### config.mk
export PLATFORM = ihp-sg13g2
export DESIGN_NAME = operand_collector_flat
export DESIGN_NICKNAME = d
export VERILOG_FILES = /design/src/rtl/operand_collector_if.sv /design/src/rtl/operand_collector.sv /design/src/flat_wrapper.sv
export SDC_FILE = /design/constraint.sdc
export NUM_CORES = 1
export LEC_CHECK = 0
export BUFFER_PORTS_ARGS = -buffer_cell sg13g2_buf_4
export CORE_MARGIN = 24
export CORE_UTILIZATION = 46
export CTS_BUF_LIST = sg13g2_buf_4
export CTS_CLUSTER_DIAMETER = 200
export DETAILED_ROUTE_END_ITERATION = 8
export PLACE_DENSITY = 0.87
export RECOVER_POWER = 50
export SLEW_MARGIN = 20
export SYNTH_ARGS = -nofsm -noshare
export SYNTH_HDL_FRONTEND = slang
export SYNTH_SLANG_ARGS = --single-unit
### constraint.sdc
create_clock -name clk -period 0.9 [get_ports clk]
set_input_delay 0.09 -clock clk [delete_from_list [all_inputs] [get_ports clk]]
set_output_delay 0.09 -clock clk [all_outputs]
set_load 0.01 [all_outputs]
### src/rtl/operand_collector_if.sv
// operand_collector_if: instruction, writeback, register-file and operand-bundle signals of the collector
interface operand_collector_if #(
    parameter int WARP_W = 4,
    parameter int REG_W  = 6,
    parameter int D_W    = 8,
    parameter int TAG_W  = 8
);
    localparam int A_W = WARP_W + REG_W;
    logic              in_valid;
    logic              in_ready;
    logic [WARP_W-1:0] in_warp;
    logic [REG_W-1:0]  in_src0;
    logic [REG_W-1:0]  in_src1;
    logic [REG_W-1:0]  in_src2;
    logic [1:0]        in_nsrc;
    logic [TAG_W-1:0]  in_tag;
    logic              wb_valid;
    logic [A_W-1:0]    wb_addr;
    logic [D_W-1:0]    wb_data;
    logic [A_W-1:0]    rf_addr_a;
    logic [A_W-1:0]    rf_addr_b;
    logic [D_W-1:0]    rf_din_a;
    logic [D_W-1:0]    rf_din_b;
    logic              rf_we_a;
    logic              rf_we_b;
    logic [D_W-1:0]    rf_dout_a;
    logic [D_W-1:0]    rf_dout_b;
    logic              out_valid;
    logic              out_ready;
    logic [D_W-1:0]    out_op0;
    logic [D_W-1:0]    out_op1;
    logic [D_W-1:0]    out_op2;
    logic [TAG_W-1:0]  out_tag;
    modport slave (
        input  in_valid, in_warp, in_src0, in_src1, in_src2, in_nsrc, in_tag,
        input  wb_valid, wb_addr, wb_data, rf_dout_a, rf_dout_b, out_ready,
        output in_ready, rf_addr_a, rf_addr_b, rf_din_a, rf_din_b, rf_we_a, rf_we_b,
        output out_valid, out_op0, out_op1, out_op2, out_tag
    );
    modport master (
        output in_valid, in_warp, in_src0, in_src1, in_src2, in_nsrc, in_tag,
        output wb_valid, wb_addr, wb_data, rf_dout_a, rf_dout_b, out_ready,
        input  in_ready, rf_addr_a, rf_addr_b, rf_din_a, rf_din_b, rf_we_a, rf_we_b,
        input  out_valid, out_op0, out_op1, out_op2, out_tag
    );
endinterface

### src/rtl/operand_collector.sv
// operand_collector: fetches up to three source operands over two register-file ports,
// with writeback owning port B whenever it is requested.
module operand_collector #(
    parameter int WARP_W = 4,
    parameter int REG_W  = 6,
    parameter int D_W    = 8,
    parameter int TAG_W  = 8
) (
    input logic clk,
    input logic rst_n,
    operand_collector_if.slave bus
);
    typedef enum logic [1:0] {IDLE, FETCH, OUT} state_t;
    state_t                    state_q, state_d;
    logic [2:0]                mask_q, mask_d, mask_a;
    logic [WARP_W-1:0]         warp_q, warp_d;
    logic [2:0][REG_W-1:0]     src_q, src_d;
    logic [TAG_W-1:0]          tag_q, tag_d;
    logic [2:0][D_W-1:0]       op_q, op_d;
    logic [1:0]                ia, ib;
    logic                      fetch, rd_b;
    always_comb begin
        fetch = state_q == FETCH;
        ia = mask_q[0] ? 2'd0 : mask_q[1] ? 2'd1 : 2'd2;
        mask_a = mask_q & ~(3'b001 << ia);
        ib = mask_a[0] ? 2'd0 : mask_a[1] ? 2'd1 : 2'd2;
        rd_b = fetch && !bus.wb_valid && (mask_a != 3'b000);
        state_d = state_q;
        mask_d = mask_q;
        warp_d = warp_q;
        src_d = src_q;
        tag_d = tag_q;
        op_d = op_q;
        bus.in_ready = state_q == IDLE;
        bus.out_valid = state_q == OUT;
        bus.out_op0 = op_q[0];
        bus.out_op1 = op_q[1];
        bus.out_op2 = op_q[2];
        bus.out_tag = tag_q;
        bus.rf_addr_a = fetch ? {warp_q, src_q[ia]} : '0;
        bus.rf_addr_b = bus.wb_valid ? bus.wb_addr : rd_b ? {warp_q, src_q[ib]} : '0;
        bus.rf_din_b = bus.wb_valid ? bus.wb_data : '0;
        // Gated by reset so a held writeback cannot corrupt the file during reset.
        bus.rf_we_b = bus.wb_valid && rst_n;
        bus.rf_we_a = 1'b0;
        bus.rf_din_a = '0;
        case (state_q)
            IDLE: if (bus.in_valid) begin
                warp_d = bus.in_warp;
                src_d = {bus.in_src2, bus.in_src1, bus.in_src0};
                tag_d = bus.in_tag;
                op_d = '0;
                mask_d = {bus.in_nsrc == 2'd3, bus.in_nsrc[1], bus.in_nsrc != 2'd0};
                state_d = bus.in_nsrc != 2'd0 ? FETCH : OUT;
            end
            FETCH: begin
                op_d[ia] = bus.rf_dout_a;
                mask_d = mask_a;
                if (rd_b) begin
                    op_d[ib] = bus.rf_dout_b;
                    mask_d = mask_a & ~(3'b001 << ib);
                end
                if (mask_d == 3'b000) state_d = OUT;
            end
            OUT: if (bus.out_ready) state_d = IDLE;
            default: state_d = IDLE;
        endcase
    end
    always_ff @(posedge clk or negedge rst_n) begin
        if (!rst_n) begin
            state_q <= IDLE;
            mask_q <= '0;
            warp_q <= '0;
            src_q <= '0;
            tag_q <= '0;
            op_q <= '0;
        end else begin
            state_q <= state_d;
            mask_q <= mask_d;
            warp_q <= warp_d;
            src_q <= src_d;
            tag_q <= tag_d;
            op_q <= op_d;
        end
    end
endmodule

### src/flat_wrapper.sv
// flat-port wrapper written by rule: the top's interface ports become plain ports
module operand_collector_flat 
#(
    parameter int WARP_W = 4,
    parameter int REG_W  = 6,
    parameter int D_W    = 8,
    parameter int TAG_W  = 8
)
  (clk, rst_n, bus_in_valid, bus_in_warp, bus_in_src0, bus_in_src1, bus_in_src2, bus_in_nsrc, bus_in_tag, bus_wb_valid, bus_wb_addr, bus_wb_data, bus_rf_dout_a, bus_rf_dout_b, bus_out_ready, bus_in_ready, bus_rf_addr_a, bus_rf_addr_b, bus_rf_din_a, bus_rf_din_b, bus_rf_we_a, bus_rf_we_b, bus_out_valid, bus_out_op0, bus_out_op1, bus_out_op2, bus_out_tag);
  operand_collector_if #(.WARP_W(WARP_W), .REG_W(REG_W), .D_W(D_W), .TAG_W(TAG_W)) bus_i ();
  input logic clk;
  input logic rst_n;
  input wire logic [$bits(bus_i.in_valid)-1:0] bus_in_valid;
  input wire logic [$bits(bus_i.in_warp)-1:0] bus_in_warp;
  input wire logic [$bits(bus_i.in_src0)-1:0] bus_in_src0;
  input wire logic [$bits(bus_i.in_src1)-1:0] bus_in_src1;
  input wire logic [$bits(bus_i.in_src2)-1:0] bus_in_src2;
  input wire logic [$bits(bus_i.in_nsrc)-1:0] bus_in_nsrc;
  input wire logic [$bits(bus_i.in_tag)-1:0] bus_in_tag;
  input wire logic [$bits(bus_i.wb_valid)-1:0] bus_wb_valid;
  input wire logic [$bits(bus_i.wb_addr)-1:0] bus_wb_addr;
  input wire logic [$bits(bus_i.wb_data)-1:0] bus_wb_data;
  input wire logic [$bits(bus_i.rf_dout_a)-1:0] bus_rf_dout_a;
  input wire logic [$bits(bus_i.rf_dout_b)-1:0] bus_rf_dout_b;
  input wire logic [$bits(bus_i.out_ready)-1:0] bus_out_ready;
  output wire logic [$bits(bus_i.in_ready)-1:0] bus_in_ready;
  output wire logic [$bits(bus_i.rf_addr_a)-1:0] bus_rf_addr_a;
  output wire logic [$bits(bus_i.rf_addr_b)-1:0] bus_rf_addr_b;
  output wire logic [$bits(bus_i.rf_din_a)-1:0] bus_rf_din_a;
  output wire logic [$bits(bus_i.rf_din_b)-1:0] bus_rf_din_b;
  output wire logic [$bits(bus_i.rf_we_a)-1:0] bus_rf_we_a;
  output wire logic [$bits(bus_i.rf_we_b)-1:0] bus_rf_we_b;
  output wire logic [$bits(bus_i.out_valid)-1:0] bus_out_valid;
  output wire logic [$bits(bus_i.out_op0)-1:0] bus_out_op0;
  output wire logic [$bits(bus_i.out_op1)-1:0] bus_out_op1;
  output wire logic [$bits(bus_i.out_op2)-1:0] bus_out_op2;
  output wire logic [$bits(bus_i.out_tag)-1:0] bus_out_tag;
  assign bus_i.in_valid = bus_in_valid;
  assign bus_i.in_warp = bus_in_warp;
  assign bus_i.in_src0 = bus_in_src0;
  assign bus_i.in_src1 = bus_in_src1;
  assign bus_i.in_src2 = bus_in_src2;
  assign bus_i.in_nsrc = bus_in_nsrc;
  assign bus_i.in_tag = bus_in_tag;
  assign bus_i.wb_valid = bus_wb_valid;
  assign bus_i.wb_addr = bus_wb_addr;
  assign bus_i.wb_data = bus_wb_data;
  assign bus_i.rf_dout_a = bus_rf_dout_a;
  assign bus_i.rf_dout_b = bus_rf_dout_b;
  assign bus_i.out_ready = bus_out_ready;
  assign bus_in_ready = bus_i.in_ready;
  assign bus_rf_addr_a = bus_i.rf_addr_a;
  assign bus_rf_addr_b = bus_i.rf_addr_b;
  assign bus_rf_din_a = bus_i.rf_din_a;
  assign bus_rf_din_b = bus_i.rf_din_b;
  assign bus_rf_we_a = bus_i.rf_we_a;
  assign bus_rf_we_b = bus_i.rf_we_b;
  assign bus_out_valid = bus_i.out_valid;
  assign bus_out_op0 = bus_i.out_op0;
  assign bus_out_op1 = bus_i.out_op1;
  assign bus_out_op2 = bus_i.out_op2;
  assign bus_out_tag = bus_i.out_tag;
  operand_collector #(.WARP_W(WARP_W), .REG_W(REG_W), .D_W(D_W), .TAG_W(TAG_W)) u_core (.clk(clk), .rst_n(rst_n), .bus(bus_i));
endmodule
Yosys cells after proc, flatten, opt, wreduce, memory -nomap -nowiden
Cells that the tools add are included.

Flip-flop bits (word level): 59. Input bits: 71. Word-level logic and storage cells: 70.

Order comparisons: 4. Eq/ne operators: 6. Shift-type cells: 2. Mux-type cells: 30. Bitwise operators: 4. Reduce and logical (&&, ||, !) cells: 14.

Operators by type and width (number): 24-bit bitwise mux (2); 24-bit two-way mux (2); 24-bit case mux with 2 select lines (1); 8-bit demux with 2-bit select (2); 10-bit two-way mux (3); 6-bit binary-select mux with 2-bit select (2); 8-bit two-way mux (3); 2-bit two-way mux (8); 6-bit two-way mux (2); 3-bit two-way mux (3); 3-bit AND (2); 2-bit by 3-bit < comparator with 1-bit output, second input constant (2); 2-bit != test, second input constant (3); 3-bit inverter (2); 2-bit case mux with 3 select lines (1); 3-bit case mux with 2 select lines (1); 1-bit by 2-bit left shift with 3-bit output, first input constant (2); 1-bit logical AND (5); 2-bit equality test, second input constant (2); 2-bit by 1-bit >= comparator with 1-bit output, second input constant (2); 2-bit AND reduction (2); 2-bit nonzero test (2); 3-bit zero test (1); 3-bit AND reduction (1); 4 further kinds (4).

Longest topological paths before layout
Gate-level depths: netlist of the first run.

Depth after elaboration: 15. Mapped depth: 7.

Worst setup path before layout of the first run
Ideal clock, no wire load.

Path kind: reg2reg. Start point: register u_core.state_q[0]. End point: register u_core.op_q, in the netlist u_core.bus.out_op1[0]. Setup time: 0.127 ns. Arrival time: 0.755 ns. Required time: 0.773 ns. Slack: 0.018 ns. Cell stages (with the launch flop): 7. Clock period less this slack: 0.882 ns. Cells stage by stage: dfrbpq_1 nor2b_2 and4_1 buf_8 buf_8 nor2_1 o21ai_1.

Longest elaborated chain between the ends: 5. Elaborated cells on any way between the ends: 9. Those cells by class: eq/ne: 2; mux: 2; reduce/logical: 5.

RTL lines: start, declared (line operand_collector.sv:14) `state_t state_q, state_d;`; start signal, assigned (line operand_collector.sv:78) `state_q <= state_d;`; 2-bit by 1-bit equality test with 1-bit output (line operand_collector.sv:23, operand_collector.sv:47); 1-bit logical AND (2 in a row) (line operand_collector.sv:27) `rd_b = fetch && !bus.wb_valid && (mask_a != 3'b000);`; 24-bit two-way mux (line operand_collector.sv:59) `if (rd_b) begin`; 24-bit case mux with 2 select lines (line operand_collector.sv:47) `case (state_q)`; end signal, assigned (line operand_collector.sv:83) `op_q <= op_d;`; end, declared (line operand_collector.sv:19) `logic [2:0][D_W-1:0] op_q, op_d;`.

Parallel ways exist; a longest one is shown, timed or not. A chain may end at the register's enable or synchronous reset.

Worst setup path in the final report of the first run
Start point: register u_core.mask_q[0]. End point: output bus_rf_addr_b[4].

Longest elaborated chain between the ends: 10. Elaborated cells on any way between the ends: 12. Those cells by class: shift: 1; mux: 7; bitwise: 2; reduce/logical: 2.

RTL lines: start, declared (line operand_collector.sv:15) `logic [2:0] mask_q, mask_d, mask_a;`; start signal, assigned (line operand_collector.sv:79) `mask_q <= mask_d;`; 2-bit two-way mux (line operand_collector.sv:24) `ia = mask_q[0] ? 2'd0 : mask_q[1] ? 2'd1 : 2'd2;`; 1-bit by 2-bit left shift with 3-bit output (line operand_collector.sv:25) `mask_a = mask_q & ~(3'b001 << ia);`; 3-bit inverter (line operand_collector.sv:25); 3-bit AND (*) (line operand_collector.sv:25); 2-bit two-way mux (2 in a row) (line operand_collector.sv:26) `ib = mask_a[0] ? 2'd0 : mask_a[1] ? 2'd1 : 2'd2;`; 6-bit binary-select mux with 2-bit select (line operand_collector.sv:41) `bus.rf_addr_b = bus.wb_valid ? bus.wb_addr : rd_b ? {warp_q, src_q[ib]} : '0;`; 6-bit two-way mux (not written as such) (line operand_collector.sv:41); 10-bit two-way mux (*) (2 in a row) (line operand_collector.sv:41); end, declared (line flat_wrapper.sv:28) `output wire logic [$bits(bus_i.rf_addr_b)-1:0] bus_rf_addr_b;`.

Every way passes the cells marked *; elsewhere a longest branch is shown, timed or not. The select of a mux whose other input is x is not followed.

==> results by group, run 1 <==
Yosys
  • Unique cell type count in the Yosys netlist: 29
  • Sequential-to-total area share from yosys stat: 48.8%
  • Synth top area cells: dfrbpq_1 49%, mux2_1 15%, o21ai_1 8.0%
  • Count leader, synth: dfrbpq_1
  • Post-Synthesis Cells: 342
  • Share of the synthesized area in the top cell type: 48.8%
  • Synth top cells by count: 59 x dfrbpq_1, 52 x o21ai_1, 50 x mux2_1, 35 x nand2_1, 24 x nor2_1
  • YS warnings: 1
  • Synth area leader: dfrbpq_1
  • Number of synthesized register bits: 59
  • Mean post-synth cell area: 17.3 µm²
  • Synth Cell Area: 5930 µm²
  • Primary FF master, synth: dfrbpq_1

Die
  • Die area: 26100 µm²
  • CORE AREA: 12400 µm²
  • Std cell rows: 29
  • Num ports: 143
  • # Taps: 0
  • Initial Util: 47.7%
  • Die width: 162 µm
  • Die Y: 162 µm

Timing
  • Max Freq: 742 MHz
  • Count of final setup violators: 98
  • Share of the clock period used by the worst path after layout: 150%
  • Final Hold Viols: 0
  • Max-fanout violation count: 1
  • Final hold slack: 0.0250 ns
  • RSZ-0062 raised after global routing: true
  • Final worst slack: -0.447 ns
  • Worst relative slew slack: 91.8%
  • Final Max Tran Viols: 0
  • Skew final: 0.00648 ns
  • Tightest Pin Transition: 0.205 ns
  • Min Tclk post-route: 1.35 ns

Critical path
  • Reg2Reg Setup Slack: -0.20 ns
  • Worst R2R Path Depth: 9
  • Slowest stage cell on the critical path: dfrbpq_2
  • WS Path Type: flip-flop to output pin
  • CP Launch Type: flip-flop
  • Max FO, Critical Path: 6
  • Cells along the critical path: xnor2_1 -> nor3_2 -> buf_8 -> a22oi_1 -> o21ai_1 -> buf_4
  • R2R Path Start: u_core.state_q[1]
  • Setup crit end: bus_rf_addr_b[4]
  • Crit. End Element: output pin
  • Reg2reg end: u_core.mask_q[1]
  • Crit path launch: u_core.mask_q[0]
  • Required @ worst endpoint: 0.81 ns
  • CP max stage delay: 0.22 ns
  • Crit path DAT: 1.26 ns

Run
  • Max-Cap Viols: 0

Run status
  • Failing checks: max-fanout violations, negative setup slack
  • Outcome: complete, but fails checks

Placed design
  • Number of placed cells counting well taps: 513
  • Pre-CTS setup slack: -0.148 ns
  • DPL Wire Length: 13300 µm
  • IO Port Bufs: 133
  • RD Place Congestion: 0.581

CTS
  • Clock sinks: 59
  • H-tree Lvls: 4
  • Clock Tree Root: buf_4
  • Clk buf depth: 2
  • CTS tree: done
  • CTS clk-pin slew, worst paths: 0.04 ns
  • Total CTS buffers: 17
  • Worst skew pair latency: 0.28 ns

Global routing
  • Largest net degree at the start of global routing: 17
  • Initial antenna violation count: 0
  • Vias in the first global route: 3420
  • All-Layer GR Usage: 9.27%
  • Total global routing overflow: 0
  • First-pass GRT wire length: 26300 µm

Layout
  • Sequential cell area: 2900 µm²
  • Core Util, Final: 79.4%
  • Layout net count: 658
  • # diodes: 0
  • Multi-input gate area: 2630 µm²
  • FILL cells: 408
  • Finished Layout Cells: 590
  • Share of layout cells above drive strength 1: 40.2%
  • Area added between synthesis and finish: 66.2%

Routing
  • DRT antenna net count: 0
  • Metal4 Wirelength: 1060 µm
  • WL Metal2: 10500 µm
  • Detailed Route Iter0 Violations: 299
  • Vias per Instance: 6.01
  • Vias: 3546
  • DRC Markers: 0
  • Drt first pass iters: 4
  • Avg WL per Cell: 32.9 µm
  • Metal3 wire len: 7770 µm
  • Final wirelength: 19400 µm

Power and ir drop
  • Power density cells: 1360 nW/µm²
  • Sw frac: 28.4%
  • Sequential share of power: 43.6%
  • Logic gate share of total power: 46.3%
  • Worst vdd ir: 23.1 mV
  • Pleak: 289 nW
  • Int Pwr: 0.00957 W
  • Sw Pwr: 0.00380 W
  • Total power: 0.0134 W
  • Clock power frac: 10.1%

Min path
  • Class of the worst hold path: input port to flip-flop
  • Min-delay src: bus_rf_dout_a[5]
area by class of cell:
cell class | instances | share of cell area (%)
Clock buffer | 17 | 2.50
Clock inverter | 5 | 0.276
Inverter | 23 | 1.45
Multi-Input combinational cell | 228 | 26.7
Sequential cell | 59 | 29.4
Tie cell | 9 | 0.663
Timing Repair Buffer | 249 | 39.0
registers in the layout (all words and copies together), names as in the netlist:
signal,cells
u_core.src_q,18
u_core.mask_q,3
u_core.bus.out_op1,8
u_core.bus.out_op0,8
u_core.warp_q,4
u_core.bus.out_tag,8
u_core.state_q,2
u_core.bus.out_op2,8
per-layer routing:
layer | GRT usage (%) | share of wire (%) | vias to the layer above
Metal1 | - | - | 1687
Metal2 | 24.4 | 54 | 1697
Metal5 | 0 | 0.036 | -
Metal3 | 13.6 | 40 | 160
Metal4 | 0.415 | 5.5 | 2
how the worst min path moves through the flow:
stage	end	slack, ns	cells past startpoint
finish	u_core.bus.out_op0[5]	0.03	3
CTS	u_core.bus.out_op0[4]	0.001	3
global route	u_core.bus.out_op0[6]	0.003	3
floorplan	u_core.bus.out_op0[0]	0.19	0
global placement	u_core.mask_q[2]	0.27	3
detailed placement	u_core.mask_q[2]	0.27	3
kinds of logic after synthesis:
family                    Yosys count  share of synthesized area, %
buffers and inverters              54                          8.88
AOI/OAI and AO/OA                  84                          13.6
other                               1                         0.122
xor gates and xnor gates            1                         0.245
DFF                                59                          48.8
and+or+nand+nor                    93                          13.1
muxes                              50                          15.3
per-stage QoR:
| stage | area [µm²] | TNS [ns] |
|---|---|---|
| 3_3_place_gp | 8170 | -1.64 |
| 6_report | 9850 | -14.79 |
| 3_5_place_dp | 8170 | -4.03 |
| 5_1_grt | 9850 | -19.14 |
| 4_1_cts | 9340 | -8.99 |
| 2_1_floorplan | 5990 | 0 |
power by group through the flow:
stage               sequential (W)  clock [W]  combinational, W
CTS                        0.00580    0.00135           0.00526
detailed placement         0.00582          0           0.00462
global placement           0.00579          0           0.00446
finish                     0.00584    0.00135           0.00619
floorplan                  0.00575          0           0.00247
global route               0.00594    0.00149           0.00656
cell usage in the layout (no fill, tap or decap):
cell type,instances
nor2_2,13
buf_2,17
or2_1,2
nor2b_2,2
buf_4,141
dfrbpq_1,55
and2_1,11
dfrbpq_2,4
nand3_1,2
and4_2,1
a22oi_1,17
tielo,9
nor2_1,14
mux2_1,50
buf_16,9
nor2b_1,3
nand2_2,12
a21oi_2,7
dlygate4sd1_1,2
buf_1,35
nor3_2,1
a21o_1,4
buf_8,26
inv_1,26
or3_1,1
xnor2_1,1
dlygate4sd2_1,1
nand2b_2,2
inv_4,1
a21oi_1,4
nand2b_1,2
dlygate4sd3_1,35
nand4_1,3
inv_8,1
o21ai_1,52
nand2_1,24
critical path: cells and delay by family, from the launching register on:
family                 cells  cell delay (ns)
flip-flops                 1             0.22
buffers and inverters      2             0.26
AND/OR/NAND/NOR            1             0.15
XOR/XNOR                   1             0.16
AO/OA/AOI/OAI              2             0.19
what timing repair did:
| action | in CTS | in global routing |
|---|---|---|
| hold endpoints to repair | 31 | 4 |
| setup buffers | 19 | 13 |
| hold buffers | 31 | 4 |
| pin swaps | 21 | 26 |
| gates resized for setup | 47 | 62 |
| cloned | 0 | 0 |
| endpoints found under the setup margin | 78 | 81 |
No activity file was read; power rests on OpenSTA's default activity.
==> run 2: changes to the inputs <==
Settings changed: CORE_UTILIZATION 46 to 51, PLACE_DENSITY 0.87 to 0.91, RECOVER_POWER 50 to 100, SETUP_SLACK_MARGIN set to 0.5.
Clock period 0.9 ns to 1.4 ns, I/O delays scaled along.
==> results by group, run 2 (same netlist as run 1, synthesis figures left out) <==
Timing
  • Share of the clock period used by the worst path after layout: 98.9%
  • Final hold slack: 0.0374 ns (was 0.0250 ns)
  • Final Hold Viols: 0 (unchanged)
  • Min Tclk post-route: 1.39 ns
  • Tightest Pin Transition: 0.254 ns (was 0.205 ns)
  • Skew final: 0.0112 ns (was 0.00648 ns)
  • Worst relative slew slack: 89.9% (was 91.8%)
  • RSZ-0062 raised after global routing: true (unchanged)
  • Max Freq: 722 MHz
  • Count of final setup violators: 0 (was 98)
  • Final Max Tran Viols: 0 (unchanged)
  • Max-fanout violation count: 1 (unchanged)

Critical path
  • CP Launch Type: flip-flop (unchanged)
  • Required @ worst endpoint: 1.26 ns (was 0.81 ns)
  • Reg2Reg Setup Slack: 0.07 ns (was -0.20 ns)
  • Cells along the critical path: buf_2 -> o21ai_1 -> o21ai_1 -> nand3_1 -> buf_4 -> o21ai_1 -> buf_4 (was xnor2_1 -> nor3_2 -> buf_8 -> a22oi_1 -> o21ai_1 -> buf_4)
  • Reg2reg end: u_core.bus.out_op2[6] (was u_core.mask_q[1])
  • CP max stage delay: 0.22 ns (about the same)
  • Top cell by count, worst path: o21ai_1
  • Setup crit end: bus_rf_addr_b[8] (was bus_rf_addr_b[4])
  • Max FO, Critical Path: 5 (was 6)
  • Crit path DAT: 1.25 ns (was 1.26 ns)
  • WS Path Type: flip-flop to output pin (unchanged)
  • Crit. End Element: output pin (unchanged)
  • R2R Path Start: u_core.mask_q[0] (was u_core.state_q[1])
  • Slowest stage cell on the critical path: dfrbpq_2 (unchanged)
  • Crit path launch: u_core.mask_q[0] (unchanged)
  • Worst R2R Path Depth: 11 (was 9)

Global routing
  • Vias in the first global route: 3243 (was 3420)
  • Total global routing overflow: 0 (unchanged)
  • All-Layer GR Usage: 9.32% (was 9.27%)
  • First-pass GRT wire length: 24400 µm (was 26300 µm)
  • Largest net degree at the start of global routing: 17 (unchanged)
  • Initial antenna violation count: 0 (unchanged)

Layout
  • # diodes: 0 (unchanged)
  • Share of layout cells above drive strength 1: 32.9% (was 40.2%)
  • Layout net count: 630 (was 658)
  • Post-route cell area: 8920 µm² (was 9850 µm²)
  • Area added between synthesis and finish: 50.5% (was 66.2%)
  • Commonest non-fill, non-tap cell in the layout: buf_4 (unchanged)
  • Commonest cells after routing, fill and taps aside: 105 x buf_4, 70 x buf_1, 54 x dfrbpq_1 (was 141 x buf_4, 55 x dfrbpq_1, 52 x o21ai_1)
  • Max reg flops: 18 (unchanged)
  • FILL cells: 359 (was 408)
  • Biggest register: u_core.src_q (unchanged)

Routing
  • DRT antenna net count: 0 (unchanged)
  • Detailed Route Iter0 Violations: 411 (was 299)
  • Drt first pass iters: 4 (unchanged)
  • Avg WL per Cell: 35.2 µm (was 32.9 µm)
  • Vias per Instance: 6.39 (was 6.01)
  • Vias: 3589 (was 3546)
  • Final wirelength: 19800 µm (was 19400 µm)
  • DRC Markers: 0 (unchanged)

Placed design
  • Post-DP Area: 7810 µm² (was 8170 µm²)
  • IO Port Bufs: 133 (unchanged)
  • DPL Wire Length: 13000 µm (was 13300 µm)
  • RD Place Congestion: 0.606 (was 0.581)

Power and ir drop
  • Worst vdd ir: 10.0 mV (was 23.1 mV)
  • Pleak: 229 nW (was 289 nW)
  • Power density cells: 923 nW/µm² (was 1360 nW/µm²)

Min path
  • Class of the worst hold path: input port to flip-flop (unchanged)

CTS
  • Clk buf depth: 2 (unchanged)
  • Total CTS buffers: 17 (unchanged)
  • CTS tree: done (unchanged)
  • Clock Tree Root: buf_4 (unchanged)
  • H-tree Lvls: 4 (unchanged)
  • Clock sinks: 59 (unchanged)
  • CTS clk-pin slew, worst paths: 0.05 ns (was 0.04 ns)
  • Worst skew pair latency: 0.29 ns (was 0.28 ns)
  • Hold Buf Count CTS: 0 (was 31)

Run
  • Max-Cap Viols: 0 (unchanged)

Die
  • Num ports: 143 (unchanged)
  • Die width: 156 µm (was 162 µm)
  • Std cell rows: 27 (was 29)
  • # Taps: 0 (unchanged)
  • Die Y: 156 µm (was 162 µm)
  • CORE AREA: 11000 µm² (was 12400 µm²)
  • Die area: 24300 µm² (was 26100 µm²)
  • Initial Util: 54.0% (was 47.7%)

Run status
  • Failing checks: max-fanout violations (was max-fanout violations, negative setup slack)
  • Outcome: complete, but fails checks (unchanged)
-- run 2: per-layer routing --
| layer | track usage [%] | vias up | share of wire, % | wire length [µm] |
|---|---|---|---|---|
| Metal1 | - | 1629 | - | - |
| Metal2 | 23.1 | 1724 | 50 | 9940 |
| Metal3 | 14.4 | 233 | 41 | 8110 |
| Metal4 | 0.774 | 3 | 8.8 | 1730 |
| Metal5 | 0 | - | 0.056 | 11 |
-- run 2: how the worst min path moves through the flow --
stage                       endpoint  slack (ns)                  start  cells after the start
6_report             u_core.src_q[5]        0.04         bus_in_src0[5]                      2
5_1_grt              u_core.src_q[5]        0.01         bus_in_src0[5]                      2
4_1_cts        u_core.bus.out_tag[2]        0.04          bus_in_tag[2]                      2
3_5_place_dp   u_core.bus.out_op1[1]        0.29  u_core.bus.out_op1[1]                      2
3_3_place_gp   u_core.bus.out_op2[1]        0.29  u_core.bus.out_op2[1]                      2
2_1_floorplan  u_core.bus.out_op0[0]        0.24                  rst_n                      0
-- run 2: power by group --
group / internal (W) / switching (W)
clock: 0.000452 / 0.000451
sequential: 0.00335 / 0.000401
combinational: 0.00197 / 0.00161
-- run 2: metrics by stage --
step	setup slack [ns]	setup TNS [ns]	power, W	utilization (%)	instances
2_1_floorplan	0.505	0	0.00528	-	350
3_3_place_gp	0.289	0	0.00629	71.2	492
3_5_place_dp	0.162	0	0.00639	71.2	492
4_1_cts	0.122	0	0.00763	77.8	544
5_1_grt	-0.0674	-0.349	0.00861	81.3	562
6_report	0.0147	0	0.00824	81.3	562
-- run 2: final cells by class --
type / count / area (µm²) / area share (%)
flip-flops and latches: 59 / 2900 / 32.5
clock buffers: 17 / 247 / 2.77
multi-input cells: 228 / 2580 / 28.9
inverters: 23 / 145 / 1.63
tie cells: 9 / 65.3 / 0.732
clock inverters: 5 / 27.2 / 0.305
repair buffers: 221 / 2960 / 33.1
-- run 2: critical path, delay by kind of cell (launching register included) --
kind / cells / cell delay [ns]
compound gates: 3 / 0.29
buf+inv: 3 / 0.33
flops: 1 / 0.22
simple gates: 1 / 0.12
-- run 2: repair_timing --
action	in CTS	in global routing
pin swaps	16	36
setup buffers	30	18
gates resized for setup	41	62
endpoints found under the setup margin	80	81
==> run 3: changes to the inputs <==
Settings changed: SETUP_SLACK_MARGIN 0.5 to not set.
==> results by group, run 3 (same netlist as run 1, synthesis figures left out) <==
Run status
  • Outcome: complete, but fails checks (unchanged)
  • Failing checks: max-fanout violations (unchanged)

Routing
  • Detailed Route Iter0 Violations: 255 (was 411)
  • Drt first pass iters: 4 (unchanged)
  • DRC Markers: 0 (unchanged)
  • Vias: 3079 (was 3589)
  • Final wirelength: 16000 µm (was 19800 µm)
  • Avg WL per Cell: 30.6 µm (was 35.2 µm)
  • DRT antenna net count: 0 (unchanged)
  • Vias per Instance: 5.90 (was 6.39)

Layout
  • Core Util, Final: 72.9% (was 81.3%)
  • Max reg flops: 18 (unchanged)
  • Post-route cell area: 8000 µm² (was 8920 µm²)
  • Area added between synthesis and finish: 34.9% (was 50.5%)
  • Commonest cells after routing, fill and taps aside: 108 x buf_4, 70 x buf_1, 56 x dfrbpq_1 (was 105 x buf_4, 70 x buf_1, 54 x dfrbpq_1)
  • Commonest non-fill, non-tap cell in the layout: buf_4 (unchanged)
  • # diodes: 0 (unchanged)
  • Biggest register: u_core.src_q (unchanged)
  • Layout net count: 590 (was 630)
  • FILL cells: 491 (was 359)
  • Share of layout cells above drive strength 1: 24.9% (was 32.9%)

Timing
  • Final Hold Viols: 0 (unchanged)
  • Worst relative slew slack: 81.4% (was 89.9%)
  • Min Tclk post-route: 1.33 ns (was 1.39 ns)
  • Max-fanout violation count: 1 (unchanged)
  • Count of final setup violators: 0 (unchanged)
  • Tightest Pin Transition: 0.465 ns (was 0.254 ns)
  • RSZ-0062 raised after global routing: true (unchanged)
  • Skew final: 0.00831 ns (was 0.0112 ns)
  • Final worst slack: 0.0742 ns (was 0.0147 ns)
  • Fin Setup TNS: 0 ns (unchanged)
  • Final Max Tran Viols: 0 (unchanged)
  • Max Freq: 754 MHz (was 722 MHz)
  • Share of the clock period used by the worst path after layout: 94.7% (was 98.9%)

CTS
  • Clk buf depth: 2 (unchanged)
  • Clock Tree Root: buf_4 (unchanged)
  • CTS tree: done (unchanged)
  • Hold Buf Count CTS: 0 (unchanged)
  • Worst skew pair latency: 0.28 ns (was 0.29 ns)
  • H-tree Lvls: 4 (unchanged)
  • Clock sinks: 59 (unchanged)
  • Total CTS buffers: 17 (unchanged)
  • CTS clk-pin slew, worst paths: 0.04 ns (was 0.05 ns)

Power and ir drop
  • Pleak: 250 nW (was 229 nW)
  • Worst vdd ir: 17.0 mV (was 10.0 mV)
  • Power density cells: 893 nW/µm² (was 923 nW/µm²)

Critical path
  • Reg2reg end: u_core.bus.out_op1[2] (was u_core.bus.out_op2[6])
  • Reg2Reg Setup Slack: 0.10 ns (was 0.07 ns)
  • Crit path buffers/inverters: 1 (was 3)
  • Cell family with most CP delay: simple AND/OR/NAND/NOR gates (was buffers and inverters)
  • Crit path DAT: 1.19 ns (was 1.25 ns)
  • Crit. End Element: output pin (unchanged)
  • WS Path Type: flip-flop to output pin (unchanged)
  • Cells along the critical path: nor2b_2 -> and4_2 -> a22oi_1 -> o21ai_1 -> buf_4 (was buf_2 -> o21ai_1 -> o21ai_1 -> nand3_1 -> buf_4 -> o21ai_1 -> buf_4)
  • CP Launch Type: flip-flop (unchanged)
  • R2R Path Start: u_core.mask_q[0] (unchanged)
  • Worst R2R Path Depth: 7 (was 11)
  • Max FO, Critical Path: 7 (was 5)
  • Slowest stage cell on the critical path: and4_2 (was dfrbpq_2)
  • CP max stage delay: 0.26 ns (was 0.22 ns)
  • Required @ worst endpoint: 1.26 ns (about the same)

Min path
  • Class of the worst hold path: input port to flip-flop (unchanged)
  • Hold Path Sink: u_core.mask_q[2] (was u_core.src_q[5])
  • Min-delay src: bus_in_nsrc[0] (was bus_in_src0[5])
  • WHS Path Cells: 3 (was 2)

Die
  • Num ports: 143 (unchanged)
  • # Taps: 0 (unchanged)
  • Die width: 156 µm (unchanged)
  • CORE AREA: 11000 µm² (unchanged)
  • Initial Util: 54.0% (unchanged)
  • Std cell rows: 27 (unchanged)
  • Die area: 24300 µm² (unchanged)
  • Die Y: 156 µm (unchanged)

Placed design
  • DPL Wire Length: 13200 µm (was 13000 µm)
  • Post-DP Area: 7790 µm² (was 7810 µm²)
  • Pre-CTS setup slack: 0.145 ns (was 0.162 ns)
  • IO Port Bufs: 133 (unchanged)
  • RD Place Congestion: 0.594 (was 0.606)

Global routing
  • Vias in the first global route: 3047 (was 3243)
  • Grt Metal2 use: 23.3% (was 23.1%)
  • Largest net degree at the start of global routing: 17 (unchanged)
  • Metal3 GRT Util: 13.3% (was 14.4%)
  • All-Layer GR Usage: 8.91% (was 9.32%)
  • GRT Max-Usage Layer: Metal2 (unchanged)
  • Total global routing overflow: 0 (unchanged)
  • Global-route track usage on Metal4: 0.264% (was 0.774%)
  • First-pass GRT wire length: 23400 µm (was 24400 µm)
  • Initial antenna violation count: 0 (unchanged)

Run
  • Max-Cap Viols: 0 (unchanged)
[run 3: cell types whose count changed in the layout (fill, tap and decap cells not counted), moves of 3 or more]
cell	delta
a21oi_1	+6
a21oi_2	-6
buf_16	-4
buf_2	-12
buf_4	+3
buf_8	-22
dlygate4sd2_1	-5
nor2_1	+10
nor2_2	-10
[run 3: final cells by class]
cell class                 instances  area [µm²]  area share (%)
inverter                          23         132            1.66
clock buffer                      17         247            3.09
sequential                        59        2900            36.2
tie                                9        65.3           0.817
clock inverter                     5        27.2           0.340
multi-input combinational        228        2510            31.4
timing repair buffer             181        2120            26.5
[run 3: worst max-delay path by stage]
stage	from	to	slack, ns	depth (start not counted)
6_report	u_core.state_q[0]	bus_rf_addr_b[3]	0.07	5
5_1_grt	u_core.mask_q[0]	bus_rf_addr_b[1]	-0.03	7
4_1_cts	u_core.state_q[1]	bus_rf_addr_a[2]	0.005	5
3_5_place_dp	u_core.mask_q[0]	u_core.bus.out_op1[6]	0.14	6
3_3_place_gp	u_core.state_q[0]	u_core.mask_q[0]	0.23	6
2_1_floorplan	u_core.state_q[0]	bus_rf_addr_b[0]	0.48	6
[run 3: report_power, final]
group          internal [W]  switching (W)  total, W
clock              0.000450       0.000390  0.000840
combinational       0.00134        0.00126   0.00259
sequential          0.00335       0.000363   0.00371
total               0.00514        0.00201   0.00715
[run 3: timing repair]
item	4_1_cts	5_1_grt
resized for setup	2	9
setup endpoints to repair	15	16
pin swaps	3	6
gates cloned	0	0
setup buffers	5	8
[run 3: per-layer routing]
metal / wire length (µm) / up-vias / share of wire [%]
Metal2: 8370 / 1405 / 52
Metal1: - / 1554 / -
Metal5: 51 / - / 0.32
Metal3: 6800 / 116 / 43
Metal4: 731 / 4 / 4.6
[run 3: metrics by stage]
stage | hold WS, ns | instances | power (W)
after floorplan | 0.237 | 350 | 0.00528
after global placement | 0.288 | 487 | 0.00629
after detailed placement | 0.292 | 487 | 0.00643
after CTS | 0.0320 | 514 | 0.00731
after global routing | 0.00658 | 522 | 0.00756
final | 0.0446 | 522 | 0.00715
[run 3: tightest hold or removal path: cells and delay by family]
kind / cells / cell delay (ns)
buf+inv: 1 / 0.06
simple gates: 2 / 0.09
